<file path="config.mk">
export PLATFORM = asap7
export DESIGN_NAME = regfile_wb_ctrl
export DESIGN_NICKNAME = d
export VERILOG_FILES = /design/src/rtl/regfile_wb_ctrl_pkg.sv /design/src/rtl/regfile_wb_ctrl_rr_arbiter.sv /design/src/rtl/regfile_wb_ctrl.sv
export SDC_FILE = /design/constraint.sdc
export NUM_CORES = 1
export LEC_CHECK = 0
export BUFFER_PORTS_ARGS = -buffer_cell BUFx2_ASAP7_75t_R
export CAP_MARGIN = 25
export CELL_PAD_IN_SITES_DETAIL_PLACEMENT = 1
export CELL_PAD_IN_SITES_GLOBAL_PLACEMENT = 2
export CORE_ASPECT_RATIO = 1.25
export CORE_MARGIN = 1.2
export CORE_UTILIZATION = 31
export CORNER = BC
export CTS_CLUSTER_SIZE = 30
export DETAILED_ROUTE_END_ITERATION = 10
export PLACE_DENSITY_LB_ADDON = 0.1
export SYNTH_ARGS = -nofsm -noshare
export SYNTH_HDL_FRONTEND = slang
export SYNTH_SLANG_ARGS = --single-unit
</file>
<file path="constraint.sdc">
# times in ps, capacitances in fF
create_clock -name clk -period 260 [get_ports clk]
set_input_delay 26 -clock clk [delete_from_list [all_inputs] [get_ports clk]]
set_output_delay 26 -clock clk [all_outputs]
set_load 3 [all_outputs]
</file>
<file path="src/rtl/regfile_wb_ctrl_pkg.sv">
// regfile_pkg: shared register-file widths and writeback controller state type
package regfile_pkg;
  localparam int ADDR_W = 5;
  localparam int DATA_W = 32;
  localparam int NUM_REGS = 32;
  typedef enum logic {INIT, RUN} wb_state_t;
endpackage

</file>
<file path="src/rtl/regfile_wb_ctrl_rr_arbiter.sv">
// rr_arbiter: combinational round-robin one-hot grant starting the search at ptr
module rr_arbiter #(
  parameter int N = 2,
  parameter int PW = (N > 1) ? $clog2(N) : 1
) (
  input  logic [N-1:0]  req,
  input  logic [PW-1:0] ptr,
  output logic [N-1:0]  gnt
);
  always_comb begin
    gnt = '0;
    for (int k = N - 1; k >= 0; k--) begin
      if (req[(int'(ptr) + k) % N]) gnt = N'(1) << ((int'(ptr) + k) % N);
    end
  end
endmodule

</file>
<file path="src/rtl/regfile_wb_ctrl.sv">
// regfile_wb_ctrl: register-file init sweep plus round-robin shared write port
module regfile_wb_ctrl
  import regfile_pkg::*;
#(
  parameter int NREQ = 2,
  parameter int ADDR_W = regfile_pkg::ADDR_W,
  parameter int DATA_W = regfile_pkg::DATA_W,
  parameter bit INIT_EN = 1'b1,
  parameter logic [DATA_W-1:0] INIT_VALUE = '0
) (
  input  logic                     clk,
  input  logic                     reset_n,
  input  logic [NREQ-1:0]          req_valid,
  input  logic [NREQ*ADDR_W-1:0]   req_addr,
  input  logic [NREQ*DATA_W-1:0]   req_data,
  output logic [NREQ-1:0]          req_ready,
  output logic                     wr_en,
  output logic [ADDR_W-1:0]        wr_addr,
  output logic [DATA_W-1:0]        wr_data,
  output logic                     init_done
);
  localparam int PW = (NREQ > 1) ? $clog2(NREQ) : 1;
  localparam int CW = $clog2(NUM_REGS);
  localparam logic [CW-1:0] LAST = CW'(NUM_REGS - 1);
  wb_state_t state;
  logic [CW-1:0] init_cnt;
  logic [PW-1:0] rr_ptr, sel;
  logic [NREQ-1:0] gnt;
  logic [ADDR_W-1:0] sel_addr;
  logic [DATA_W-1:0] sel_data;
  logic xfer, do_write;
  rr_arbiter #(.N(NREQ), .PW(PW)) u_arb (.req(req_valid), .ptr(rr_ptr), .gnt(gnt));
  assign req_ready = (reset_n && state == RUN) ? gnt : '0;
  assign xfer = |req_ready;
  always_comb begin
    sel = '0;
    for (int i = 0; i < NREQ; i++) begin
      if (gnt[i]) sel = PW'(i);
    end
  end
  assign sel_addr = req_addr[int'(sel)*ADDR_W +: ADDR_W];
  assign sel_data = req_data[int'(sel)*DATA_W +: DATA_W];
  assign do_write = xfer && sel_addr != '0;
  always_ff @(posedge clk or negedge reset_n) begin
    if (!reset_n) begin
      state <= INIT_EN ? INIT : RUN;
      init_done <= !INIT_EN;
      init_cnt <= '0;
      rr_ptr <= '0;
      wr_en <= 1'b0;
      wr_addr <= '0;
      wr_data <= '0;
    end else if (state == INIT) begin
      wr_en <= 1'b1;
      wr_addr <= ADDR_W'(init_cnt);
      wr_data <= INIT_VALUE;
      init_cnt <= init_cnt + 1'b1;
      if (init_cnt == LAST) begin
        state <= RUN;
        init_done <= 1'b1;
      end
    end else begin
      wr_en <= do_write;
      if (do_write) begin
        wr_addr <= sel_addr;
        wr_data <= sel_data;
      end
      if (xfer) rr_ptr <= (sel == PW'(NREQ - 1)) ? '0 : sel + 1'b1;
    end
  end
endmodule

</file>
# Word-level counts from Yosys, hierarchy flattened
# Cells that the tools add are included.
[word_totals]
register_bits = 46
mem_bits_rw = 0
mem_count = 0
latchBits = 0
elab_cells = 44
output_inout_bits = 41
in_bits = 78
romBits = 0
[op_classes]
div_mod_pow = 0
n_lt_le_gt_ge = 2
n_mul = 1
addsub = 3
muxes = 17
n_reduce_logical = 6
n_bitwise = 2
shifts = 4
n_eq_ne = 2
[op_table]
columns = ["op", "n"]
rows = [
  ["two-way mux 32 bit", 2],
  ["variable part select 64 x 7 -> 32 bit", 1],
  ["left shift 1 x 32 -> 2 bit (first input constant)", 1],
  ["two-way mux 1 bit", 10],
  ["two-way mux 5 bit", 2],
  ["variable part select 10 x 5 -> 5 bit", 1],
  ["two-way mux 2 bit", 3],
  ["adder 5 x 1 -> 5 bit (second input constant)", 1],
  ["== test 5 bit (second input constant)", 1],
  ["nonzero test 5 bit", 1],
  ["multiplier 1 x 3 -> 4 bit (second input constant)", 1],
  ["AND reduction 2 bit", 2],
  ["< comparator 2 x 3 -> 1 bit (second input constant)", 1],
  ["adder 1 bit (second input constant)", 2],
  ["logical AND 1 bit", 2],
  ["< comparator 1 x 2 -> 1 bit (second input constant)", 1],
  ["inequality test 2 x 1 -> 1 bit (second input constant)", 1],
  ["OR reduction 2 bit", 1],
  ["left shift 1 x 1 -> 2 bit (first input constant)", 1],
  ["bitwise AND 1 bit (first input constant)", 1],
  ["NOT 1 bit", 1],
]

# Longest topological paths before layout
# Gate-level depths: netlist of the first run.
[logic_depth]
depth_word = 14
mapped_depth = 8
depth_no_buf = 5

# Cells and area by module
# From an unflattened synthesis of the first run, not the netlist that was laid out.
[hier_totals]
cells_unflattened = 309
hier_area_um2 = 43.813
[by_module_without_submodules]
columns = ["mod", "area_each_um2", "cells_each", "instances", "seq_area_each_um2"]
rows = [
  ["regfile_wb_ctrl", 43.536, 306, 1, 17.438],
  ["rr_arbiter", 0.277, 3, 1, 0.000],
]

# Least setup slack after synthesis of the first run
# No wires, ideal clock.
[synth_path]
kind = "flip-flop to flip-flop"
start = "reg rr_ptr"
end = "reg wr_data[23]"
period_less_slack_ps = 193.1
t_required_ps = 245.3
slack_ps = 66.9
arrival_time_ps = 178.4
path_stages_with_launch = 8
n_path_buf = 2
setup_ps = 14.7
path_cell_list = "DFFASRHQNx1 > NAND2x1 > BUFx3 > BUFx2 > AND3x1 > AO21x1 > AND4x1 > AO21x2"
[synth_via]
elab_chain_cells = 12
elab_cells_between_ends = 22
classes_between = "add/sub (1); mul (1); eq/ne (1); shift (4); mux (11); bitwise (1); reduce/logical (3)"
[synth_rtl]
columns = ["element", "line", "text"]
rows = [
  ["from (decl)", "regfile_wb_ctrl.sv:27", "logic [PW-1:0] rr_ptr, sel;"],
  ["from (signal assigned)", "regfile_wb_ctrl.sv:68", "if (xfer) rr_ptr <= (sel == PW'(NREQ - 1)) ? '0 : sel + 1'b1;"],
  ["adder 1 bit", "regfile_wb_ctrl_rr_arbiter.sv:13", "if (req[(int'(ptr) + k) % N]) gnt = N'(1) << ((int'(ptr) + k) % N);"],
  ["two-way mux 1 bit (implied by the code) (3 in a row)", "regfile_wb_ctrl_rr_arbiter.sv:13", ""],
  ["two-way mux 2 bit", "regfile_wb_ctrl_rr_arbiter.sv:13", ""],
  ["two-way mux 2 bit (*)", "regfile_wb_ctrl_rr_arbiter.sv:13", ""],
  ["two-way mux 1 bit", "regfile_wb_ctrl.sv:38", "if (gnt[i]) sel = PW'(i);"],
  ["multiplier 1 x 3 -> 4 bit", "regfile_wb_ctrl.sv:41", "assign sel_addr = req_addr[int'(sel)*ADDR_W +: ADDR_W];"],
  ["variable part select 10 x 5 -> 5 bit", "regfile_wb_ctrl.sv:41", ""],
  ["nonzero test 5 bit", "regfile_wb_ctrl.sv:43", "assign do_write = xfer && sel_addr != '0;"],
  ["logical AND 1 bit", "regfile_wb_ctrl.sv:43", ""],
  ["inequality test 2 x 1 -> 1 bit (no line)", "-", ""],
  ["to (signal assigned)", "regfile_wb_ctrl.sv:66", "wr_data <= sel_data;"],
  ["to (decl)", "regfile_wb_ctrl.sv:19", "output logic [DATA_W-1:0] wr_data,"],
]
# Mark *: on every way between the ends. The rest lies on a longest branch, timed or not. The select of a mux whose other input is x is not followed.
# A chain may end at the register's enable or synchronous reset.

# Final worst setup path of the first run
[layout_path]
start = "reg rr_ptr"
end = "out req_ready[1]"
[layout_via]
elab_chain_cells = 7
elab_cells_between_ends = 12
classes_between = "add/sub (1); shift (2); mux (8); bitwise (1)"
[layout_rtl]
columns = ["element", "line", "text"]
rows = [
  ["adder 1 bit", "regfile_wb_ctrl_rr_arbiter.sv:13", ""],
  ["two-way mux 1 bit (implied by the code) (3 in a row)", "regfile_wb_ctrl_rr_arbiter.sv:13", ""],
  ["two-way mux 2 bit", "regfile_wb_ctrl_rr_arbiter.sv:13", ""],
  ["two-way mux 2 bit (*)", "regfile_wb_ctrl_rr_arbiter.sv:13", ""],
  ["two-way mux 2 bit (*)", "regfile_wb_ctrl.sv:33", "assign req_ready = (reset_n && state == RUN) ? gnt : '0;"],
  ["to (decl)", "regfile_wb_ctrl.sv:16", "output logic [NREQ-1:0] req_ready,"],
]
# Marks and branches as above.

==> summary.txt, run 1 <==
Route
  • M4 WL: 109 um
  • First-pass iteration count of the detailed router: 3
  • Post-route DRC: 0
  • Total number of vias: 3414
  • DR iter-0 viols: 38
  • WL/cell: 2.05 um
  • Total wire length: 1120 um
  • M2 wire length: 433 um
  • Post-route ant nets: 0
  • Via density: 6.26
  • DR WL M3: 511 um

Timing
  • Setup violations, final: 0
  • Final Hold Slack: 5.06 ps
  • Crit share post-route: 87.3%
  • Max-slew violation count: 0
  • Worst Tran Pin Value: 123 ps
  • Max Fclk: 4.40 GHz
  • Slew headroom: 61.5%
  • Setup Total Neg Slack: 0 ps
  • Clock skew: 2.28 ps
  • Final min period: 227 ps
  • Final hold violation count: 0
  • Unrepaired setup endpoints after global routing: false

Critical path
  • RR Endpoint: wr_data[31]
  • Kind of critical path: flop to output port
  • Cells on worst reg2reg path: 6
  • CP endpoint kind: output port
  • Arrival @ worst endpoint: 201 ps
  • Worst reg2reg setup slack: 39 ps
  • RR Startpoint: rr_ptr
  • Data required, critical path: 234 ps
  • Worst-path fanout max: 27
  • Crit path launch type: flop

GRT
  • First-pass GRT wire length: 1730 um
  • Largest net degree at the start of global routing: 47
  • GRT Total Usage: 7.32%
  • Vias in the first global route: 3463
  • Global route overflow: 0

Floorplan
  • Die ar.: 186 um2
  • # rows: 45
  • Die Ht: 15.0 um
  • IO Pins: 119
  • Core footprint: 121 um2
  • Starting Density: 32.2%
  • Die W: 12.4 um

Pwr
  • Leakage power: 25.3 nW
  • Internal Pwr Total: 480 uW
  • Maximum VDD drop: 0.00407 V
  • Clock power frac: 25.0%
  • Power, Total: 723 uW
  • Switch Pwr: 243 uW
  • Comb pwr share: 38.4%
  • Sw Share: 33.6%
  • Register share of total power: 36.6%
  • Pwr dens: 13900 nW/um2

CTS
  • CTS max path bufs: 2
  • Post-CTS sizing: 0
  • Root Buffer: BUFx4
  • CTS tree: built
  • Post-CTS Setup Inserts: 0
  • Worst-Skew Late Latency: 43 ps
  • # H-tree levels: 2
  • CTS Hold Buffers Added: 0
  • Worst-path clk slew: 19 ps
  • Clock sinks: 46
  • Inserted Clock Buffers: 5

Place
  • PortBufs: 118
  • Routability cong.: 0.549
  • HPWL Detailed: 821 um

Yosys
  • Share of the yosys chip area belonging to registers: 44.6%
  • Cell taking the most area after synthesis: DFFASRHQNx1
  • Distinct cell type count after synthesis: 24
  • Avg Inst Size Synth: 0.130 um2
  • Post-synthesis register bit count: 46
  • Synth top area share: 44.6%
  • Syn Inst Count: 300
  • Warnings, synthesis: 1
  • Synthesized cell area: 39.1 um2
  • Top cells by area, synth: DFFASRHQNx1 45%, AO21x1 13%, AND4x1 8.3%, AND3x1 8.3%, AO21x2 5.2%

Layout
  • Final net count: 532
  • Area Growth Syn to Fin: 33.0%
  • Most common cell after layout, fill and taps aside: BUFx2
  • Multi-input logic area: 17.4 um2
  • Share of post-route cells with drive strength above 1: 38.5%
  • Storage cell area: 17.4 um2
  • Filler cells: 862
  • Commonest cells after routing, fill and taps aside: 119 x BUFx2, 57 x AO21x1, 46 x DFFASRHQNx1, 46 x TIEHIx1, 43 x INVx1
  • Ant diodes: 0

Run status
  • Outcome: complete, no violations

Job
  • Max Cap Viol: 0

Min path
  • Hold WC Path Type: input pin to async pin
metrics by stage:
step                worst slack, ps  utilization [%]  cell area, um2  cells
floorplan                      66.9                -            41.1    345
global placement               44.3             42.0            51.0    537
detailed placement             41.7             42.0            51.0    537
CTS                            31.9             42.9            52.0    545
global route                   24.4             42.9            52.0    545
finish                         33.0             42.9            52.0    545
layer usage:
| layer | GRT usage [%] | part of all wire (%) | up-vias |
|---|---|---|---|
| M3 | 14.3 | 46 | 207 |
| M1 | - | - | 1297 |
| M5 | 2.83 | 5.7 | 0 |
| M4 | 2.73 | 9.7 | 67 |
| M7 | 0 | 0 | - |
| M6 | 0 | 0 | 0 |
| M2 | 15.9 | 39 | 1843 |
logic make-up (layout without fill, tap and decap cells):
family | after synthesis | in the layout | share of synthesized area, %
AO/OA/AOI/OAI | 88 | 88 | 21.3
buffers and inverters | 71 | 181 | 10.9
other | 1 | 46 | 0.112
AND/OR/NAND/NOR | 91 | 91 | 21.8
flip-flops | 46 | 46 | 44.6
XOR/XNOR | 3 | 3 | 1.23
cells in the mapped netlist:
cell and number:
AND3x1 37, AND2x2 5, AO21x1 57, OR4x1 2, BUFx3 4, AO221x2 1
OA211x2 5, AO32x1 1, TIEHIx1 1, BUFx6f 4, AND4x1 32, OR3x1 3
OR5x1 1, OAI21x1 3, BUFx2 20, XOR2x2 2, NAND2x1 9, AO21x2 20
DFFASRHQNx1 46, OR2x2 1, INVx1 43, OA21x2 1, XNOR2x2 1, NAND2x2 1
power by group through the flow:
| stage | Combinational (mW) | Sequential, mW | Clock, mW |
|---|---|---|---|
| after global placement | 0.279 | 0.271 | 0 |
| final | 0.277 | 0.265 | 0.181 |
| after floorplan | 0.194 | 0.269 | 0 |
| after CTS | 0.281 | 0.265 | 0.184 |
| after global routing | 0.293 | 0.266 | 0.192 |
| after detailed placement | 0.280 | 0.271 | 0 |
final cells by class:
type	count	area share (%)
inverters	43	3.62
multi-input cells	182	33.4
repair buffers	130	18.7
well taps	90	5.04
clock buffers	8	1.91
tie cells	46	3.87
flip-flops and latches	46	33.5
state kept, by name (all words and copies together) (netlist names):
signal     flops
wr_en          1
wr_data       32
rr_ptr         1
init_done      1
wr_addr        5
init_cnt       5
state          1
worst max-delay path, cell delays in order (launching register included):
cell and delay (ps):
DFFASRHQNx1 55, NAND2x1 26, BUFx3 36, AND3x1 21, BUFx2 17
worst max path at each step:
| stage | from | end | slack (ps) | cells past startpoint |
|---|---|---|---|---|
| CTS | rr_ptr | req_ready[1] | 32 | 4 |
| global route | rr_ptr | req_ready[1] | 24 | 4 |
| global placement | req_valid[1] | wr_data[17] | 44 | 7 |
| finish | rr_ptr | req_ready[1] | 33 | 4 |
| detailed placement | req_valid[1] | wr_data[21] | 42 | 7 |
| floorplan | rr_ptr | wr_data[23] | 67 | 7 |
Power figures use the tool's default switching activity.
==> run 2, diff against run 1 <==
CORE_UTILIZATION = 33   (was 31)
CTS_CLUSTER_DIAMETER = 10   (was default)
PLACE_DENSITY = 0.83   (was default)
PLACE_DENSITY_LB_ADDON = default   (was 0.1)
SYNTH_HIERARCHICAL = 1   (was default)
SYNTH_MINIMUM_KEEP_SIZE = 0   (was default)
==> run 2 against run 1 <==
  * Total power grew 18%
  * First-iteration DRC count up 61%
  * Setup slack got worse by 25 ps
  * Combinational power is 23% higher
  * Via count is 0.18% higher
  * Critical path depth unchanged
  * Final cell count rose by 2.9%
  * Wire length decreased by 4.4%
  * Die area up 4.3%
  * Sequential share of layout area down 2.9 points
  * Synthesized area rose by 12%
  * Global-route usage is 0.67 points lower
  * Critical endpoint unchanged
  * Largest cell class is now multi-input combinational cells
  * Highest routed layer unchanged
==> summary.txt, run 2 <==
Run status
  • Outcome: complete, no violations (unchanged)

Critical path
  • Kind of critical path: flop to output port (unchanged)
  • Arrival @ worst endpoint: 226 ps (was 201 ps)
  • Max incr delay on CP: 56 ps (was 55 ps)
  • Slowest CP cell: DFFASRHQNx1 (unchanged)
  • Cells on worst reg2reg path: 8 (was 6)
  • Critical path, cell by cell: BUFx4f, OR3x1, INVx1, BUFx2 (was NAND2x1, BUFx3, AND3x1, BUFx2)
  • Crit path launch type: flop (unchanged)
  • CP endpoint kind: output port (unchanged)
  • Crit. path cell count: 4 (unchanged)
  • CP delay by family, top: buffers and inverters (was flip-flops)
  • Buf/Inv on CP: 3 (was 2)
  • Worst-path fanout max: 46 (was 27)
  • Data required, critical path: 234 ps (about the same)

Timing
  • Setup violations, final: 0 (unchanged)
  • Slew headroom: 57.6% (was 61.5%)
  • Setup Total Neg Slack: 0 ps (unchanged)
  • Unrepaired setup endpoints after global routing: false (unchanged)
  • Final hold violation count: 0 (unchanged)
  • Final min period: 252 ps (was 227 ps)
  • Max Fclk: 3.97 GHz (was 4.40 GHz)
  • Crit share post-route: 96.9% (was 87.3%)
  • Max-slew violation count: 0 (unchanged)
  • Worst Tran Pin Value: 136 ps (was 123 ps)
  • Clock skew: 3.39 ps (was 2.28 ps)

Place
  • HPWL Detailed: 829 um (was 821 um)
  • PortBufs: 118 (unchanged)
  • Routability cong.: 0.532 (was 0.549)
  • Cell Area, Placed: 55.9 um2 (was 51.0 um2)

Yosys
  • Top-count cell post-synth: INVx1 (was AO21x1)
  • Warnings, synthesis: 33 (was 1)
  • Distinct cell type count after synthesis: 31 (was 24)
  • FFs w/ async S/R, synth: 100% (unchanged)
  • Syn Inst Count: 309 (was 300)
  • Ys flop type: DFFASRHQNx1 (unchanged)
  • Top cells by area, synth: DFFASRHQNx1 40%, AOI221x1 15%, OA211x2 9.3%, INVx1 7.6%, NAND2x1 7.4% (was DFFASRHQNx1 45%, AO21x1 13%, AND4x1 8.3%, AND3x1 8.3%, AO21x2 5.2%)
  • Synthesized cell area: 43.8 um2 (was 39.1 um2)
  • Avg Inst Size Synth: 0.142 um2 (was 0.130 um2)
  • Synth top area share: 39.8% (was 44.6%)
  • Commonest cells post-synth: 76 x INVx1, 46 x DFFASRHQNx1, 37 x NAND2x1 (was 57 x AO21x1, 46 x DFFASRHQNx1, 43 x INVx1)
  • Post-synthesis register bit count: 46 (unchanged)
  • Share of the yosys chip area belonging to registers: 39.8% (was 44.6%)
  • Cell taking the most area after synthesis: DFFASRHQNx1 (unchanged)

Layout
  • Final net count: 544 (was 532)
  • Commonest cells after routing, fill and taps aside: 118 x BUFx2, 76 x INVx1, 46 x DFFASRHQNx1, 46 x TIEHIx1, 37 x NAND2x1 (was 119 x BUFx2, 57 x AO21x1, 46 x DFFASRHQNx1, 46 x TIEHIx1, 43 x INVx1)
  • Most common cell after layout, fill and taps aside: BUFx2 (unchanged)
  • Post-layout instance area: 57.0 um2 (was 52.0 um2)
  • Biggest regs: wr_data x32, init_cnt x5, wr_addr x5 (unchanged)
  • Area Growth Syn to Fin: 30.1% (was 33.0%)
  • Ant diodes: 0 (unchanged)
  • Max reg flops: 32 (unchanged)
  • Most flops, register: wr_data (unchanged)
  • Share of post-route cells with drive strength above 1: 42.2% (was 38.5%)

CTS
  • Clock sinks: 46 (unchanged)
  • Root Buffer: BUFx4 (unchanged)
  • Worst-path clk slew: 22 ps (was 19 ps)
  • Inserted Clock Buffers: 5 (unchanged)
  • CTS max path bufs: 2 (unchanged)
  • CTS tree: built (unchanged)
  • # H-tree levels: 2 (unchanged)
  • Worst-Skew Late Latency: 44 ps (was 43 ps)
  • CTS Hold Buffers Added: 0 (unchanged)

Route
  • Post-route DRC: 0 (unchanged)
  • First-pass iteration count of the detailed router: 2 (was 3)
  • Total wire length: 1070 um (was 1120 um)
  • Post-route ant nets: 0 (unchanged)
  • Total number of vias: 3420 (was 3414)
  • Via density: 6.10 (was 6.26)
  • DR iter-0 viols: 61 (was 38)
  • WL/cell: 1.91 um (was 2.05 um)

Pwr
  • Pwr dens: 14900 nW/um2 (was 13900 nW/um2)
  • Leakage power: 26.0 nW (was 25.3 nW)
  • Maximum VDD drop: 0.00323 V (was 0.00407 V)

GRT
  • First-pass GRT wire length: 1670 um (was 1730 um)
  • Global route overflow: 0 (unchanged)
  • Vias in the first global route: 3490 (was 3463)
  • Largest net degree at the start of global routing: 54 (was 47)
  • GRT Total Usage: 6.64% (was 7.32%)

Job
  • Max Cap Viol: 0 (unchanged)

Floorplan
  • # rows: 47 (was 45)
  • IO Pins: 119 (unchanged)
  • Die ar.: 194 um2 (was 186 um2)
  • Die W: 12.7 um (was 12.4 um)
  • Core footprint: 130 um2 (was 121 um2)
  • Die Ht: 15.3 um (was 15.0 um)
  • Starting Density: 33.7% (was 32.2%)

Min path
  • Hold WC Path Type: input pin to async pin (unchanged)
## run 2: cell types whose count changed after synthesis, moves of 6 or more
cell,previous run,this run
AND4x1,32,2
NAND2x1,9,37
OA211x2,5,35
OA31x2,0,6
AOI221x1,0,32
AOI21x1,0,6
AO21x1,57,6
BUFx2,20,12
AO21x2,20,0
AND3x1,37,3
INVx1,43,76
## run 2: layout make-up
| cell class | instances | area (um2) |
|---|---|---|
| fill | 896 | 73.2 |
| multi-input combinational | 160 | 20.6 |
| sequential | 46 | 17.4 |
| timing repair buffer | 128 | 9.74 |
| inverter | 79 | 3.53 |
| tap | 94 | 2.74 |
| tie | 46 | 2.01 |
| clock buffer | 6 | 0.744 |
| clock inverter | 2 | 0.190 |
## run 2: worst paths after layout
path                               from            to  slack [ps]
setup / recovery                  state  req_ready[1]           8
hold / removal                  reset_n        rr_ptr           5
setup reg to reg                 rr_ptr   wr_data[24]          27
hold reg to reg               init_done     init_done          38
max in group asynchronous       reset_n   wr_data[19]         218
min in group clk           req_data[58]   wr_data[26]          11
## run 2: per-layer routing
metal	track usage, %	wire [um]	vias to the layer above
M1	-	-	1313
M2	14.2	399	1845
M3	13.2	509	194
M4	2.56	94	68
M5	2.51	65	0
M6	0	0	0
M7	0	0	-
## run 2: metrics by stage
stage	std cells	hold slack, ps	power, mW	utilization, %	setup WS [ps]
CTS	559	10.7	0.858	43.6	6.62
detailed placement	551	37.7	0.687	42.9	35.4
global route	561	8.09	0.885	43.8	4.29
floorplan	354	9.10	0.575	-	68.3
global placement	551	37.6	0.685	42.9	39.9
finish	561	5.00	0.852	43.8	8.05
## run 2: kinds of logic after synthesis
| logic type | synth area share [%] |
|---|---|
| xor gates and xnor gates | 1.46 |
| AOI/OAI and AO/OA | 32.7 |
| DFF | 39.8 |
| other | 0.0998 |
| buffers and inverters | 13.0 |
| and+or+nand+nor | 12.8 |
## run 2: repair_timing
| action | 4_1_cts | 5_1_grt |
|---|---|---|
| setup buffers | 0 | 2 |
| endpoints found under the setup margin | 0 | 1 |
| resized for setup | 0 | 2 |
| endpoints found under the hold margin | 0 | 0 |
## run 2: where the power goes
part	internal (mW)	total (mW)	switching [mW]
logic	0.157	0.340	0.183
registers	0.301	0.339	0.0378
clock network	0.0780	0.173	0.0949
==> run 3, diff against run 2 <==
CORE_UTILIZATION = 31   (was 33)
SYNTH_HIERARCHICAL = default   (was 1)
SYNTH_MINIMUM_KEEP_SIZE = default   (was 0)
clock period = 270 ps   (was 260 ps; I/O delays follow)
==> run 3 against run 2 <==
  * Worst hold slack better by 5.6 ps
  * Final area decreased by 9.6%
  * Largest cell class is now sequential cells
  * Combinational power shrank 21%
  * Setup slack improved by 35 ps
  * Core utilization down 1.3 points
  * Count of clock-buffer cells in the layout increased by 1
  * Wire length rose by 3.1%
  * Final cell count fell by 3.2%
  * Critical path depth grew 1
==> summary.txt, run 3 (synthesis results as in run 1) <==
Critical path
  • Critical Path Source: rr_ptr (was state)
  • Data required, critical path: 300 ps (was 234 ps)
  • Crit. path cell count: 5 (was 4)
  • Critical path, cell by cell: NAND2x1, NAND2x1, AO221x2, NAND2x2, AO21x2 (was BUFx4f, OR3x1, INVx1, BUFx2)
  • Arrival @ worst endpoint: 257 ps (was 226 ps)
  • RR Endpoint: wr_data[7] (was wr_data[24])
  • CP delay by family, top: simple AND/OR/NAND/NOR gates (was buffers and inverters)
  • Most used cell, CP: NAND2x1
  • Buf/Inv on CP: 0 (was 3)
  • Max incr delay on CP: 55 ps (was 56 ps)
  • Worst-path fanout max: 38 (was 46)
  • Kind of critical path: flop to flop (was flop to output port)
  • CP Capture Point: wr_data[7] (was req_ready[1])
  • Worst reg2reg setup slack: 44 ps (was 27 ps)
  • RR Startpoint: rr_ptr (unchanged)
  • Cells on worst reg2reg path: 5 (was 8)
  • Slowest CP cell: DFFASRHQNx1 (unchanged)
  • Crit path launch type: flop (unchanged)
  • CP endpoint kind: flop (was output port)

Layout
  • Most common cell after layout, fill and taps aside: BUFx2 (unchanged)
  • Max reg flops: 32 (unchanged)
  • Final net count: 531 (was 544)
  • Filler cells: 880 (was 896)
  • Share of post-route cells with drive strength above 1: 38.2% (was 42.2%)
  • Most flops, register: wr_data (unchanged)
  • Area Growth Syn to Fin: 31.8% (was 30.1%)
  • Biggest regs: wr_data x32, init_cnt x5, wr_addr x5 (unchanged)
  • Commonest cells after routing, fill and taps aside: 120 x BUFx2, 57 x AO21x1, 46 x DFFASRHQNx1, 46 x TIEHIx1, 43 x INVx1 (was 118 x BUFx2, 76 x INVx1, 46 x DFFASRHQNx1, 46 x TIEHIx1, 37 x NAND2x1)
  • Ant diodes: 0 (unchanged)

Place
  • PortBufs: 118 (unchanged)
  • HPWL Detailed: 823 um (was 829 um)
  • Routability cong.: 0.542 (was 0.532)
  • Pre-CTS WS: 44.9 ps (was 35.4 ps)

Timing
  • Crit share post-route: 83.9%
  • Clock skew: 2.88 ps (was 3.39 ps)
  • Slew headroom: 64.9% (was 57.6%)
  • Setup WS post-layout: 43.5 ps (was 8.05 ps)
  • Worst Tran Pin Value: 112 ps (was 136 ps)
  • Final hold violation count: 0 (unchanged)
  • Max Fclk: 4.42 GHz
  • Unrepaired setup endpoints after global routing: false (unchanged)
  • Final min period: 226 ps
  • Setup Total Neg Slack: 0 ps (unchanged)
  • Setup violations, final: 0 (unchanged)
  • Max-slew violation count: 0 (unchanged)

Floorplan
  • # rows: 45 (was 47)
  • Starting Density: 32.2% (was 33.7%)
  • Die ar.: 186 um2 (was 194 um2)
  • IO Pins: 119 (unchanged)
  • Die W: 12.4 um (was 12.7 um)
  • Core footprint: 121 um2 (was 130 um2)
  • Die Ht: 15.0 um (was 15.3 um)

CTS
  • Clock sinks: 46 (unchanged)
  • Root Buffer: BUFx4 (unchanged)
  • Post-CTS sizing: 0 (unchanged)
  • Worst-Skew Late Latency: 43 ps (was 44 ps)
  • CTS Hold Buffers Added: 0 (unchanged)
  • # H-tree levels: 2 (unchanged)
  • Post-CTS Setup Inserts: 0 (unchanged)
  • Inserted Clock Buffers: 5 (unchanged)
  • CTS tree: built (unchanged)
  • Worst-path clk slew: 19 ps (was 22 ps)
  • CTS max path bufs: 2 (unchanged)

Route
  • DR WL M3: 510 um (was 509 um)
  • Total number of vias: 3413 (was 3420)
  • Total wire length: 1100 um (was 1070 um)
  • Post-route DRC: 0 (unchanged)
  • M4 WL: 113 um (was 94 um)
  • M2 wire length: 398 um (was 399 um)
  • Via density: 6.29 (was 6.10)
  • First-pass iteration count of the detailed router: 3 (was 2)
  • DR iter-0 viols: 84 (was 61)
  • WL/cell: 2.03 um (was 1.91 um)
  • Post-route ant nets: 0 (unchanged)

Pwr
  • Pwr dens: 12700 nW/um2 (was 14900 nW/um2)
  • Maximum VDD drop: 0.00319 V (was 0.00323 V)
  • Leakage power: 24.8 nW (was 26.0 nW)
  • Power, Total: 655 uW (was 852 uW)

GRT
  • GRT busiest layer: M2 (unchanged)
  • Vias in the first global route: 3434 (was 3490)
  • M2 usage in global routing: 14.9% (was 14.2%)
  • First-pass GRT wire length: 1710 um (was 1670 um)
  • Global route overflow: 0 (unchanged)
  • Largest net degree at the start of global routing: 47 (was 54)
  • GRT Total Usage: 7.25% (was 6.64%)
  • M3 Use GR: 14.0% (was 13.2%)
  • GR Layer Usage M4: 3.28% (was 2.56%)

Min path
  • Hold WC Path Type: input pin to flop (was input pin to async pin)

Job
  • Max Cap Viol: 0 (unchanged)

Run status
  • Outcome: complete, no violations (unchanged)
[run 3: area by class of cell]
type	instances	area, um2	share of cell area (%)
multi-input cells	182	17.4	33.7
tie cells	46	2.01	3.90
repair buffers	129	9.56	18.6
inverters	43	1.88	3.65
flip-flops and latches	46	17.4	33.8
well taps	90	2.62	5.09
clock buffers	7	0.656	1.27
[run 3: metrics by stage]
step | util (%) | hold slack, ps | area, um2 | std cells
floorplan | - | 10.1 | 41.1 | 345
global placement | 41.9 | 39.4 | 50.9 | 536
detailed placement | 41.9 | 38.2 | 50.9 | 536
CTS | 42.5 | 9.00 | 51.5 | 543
global route | 42.5 | 8.89 | 51.5 | 543
finish | 42.5 | 10.6 | 51.5 | 543
[run 3: worst min path at each step]
| stage | start | end | slack [ps] | cells after the start |
|---|---|---|---|---|
| 3_3_place_gp | init_done | init_done | 39 | 1 |
| 2_1_floorplan | reset_n | init_cnt[0] | 10 | 0 |
| 6_report | req_valid[0] | rr_ptr | 11 | 3 |
| 3_5_place_dp | init_done | init_done | 38 | 1 |
| 4_1_cts | req_valid[0] | rr_ptr | 9 | 3 |
| 5_1_grt | req_valid[0] | rr_ptr | 9 | 3 |
[run 3: routing by layer]
metal / vias up / part of all wire [%]
M5: 0 / 7.2
M7: - / 0
M6: 0 / 0
M2: 1840 / 36
M4: 75 / 10
M1: 1294 / -
M3: 204 / 46
[run 3: worst register-to-register path, stage delays in order (launching register included)]
cell	delay (ps)
DFFASRHQNx1	55
NAND2x1	30
NAND2x1	13
AO221x2	31
NAND2x2	43
AO21x2	42
[run 3: power by group]
group | switching [mW] | internal [mW] | total [mW]
registers | 0.0117 | 0.243 | 0.255
logic | 0.139 | 0.128 | 0.267
clock network | 0.0785 | 0.0541 | 0.133
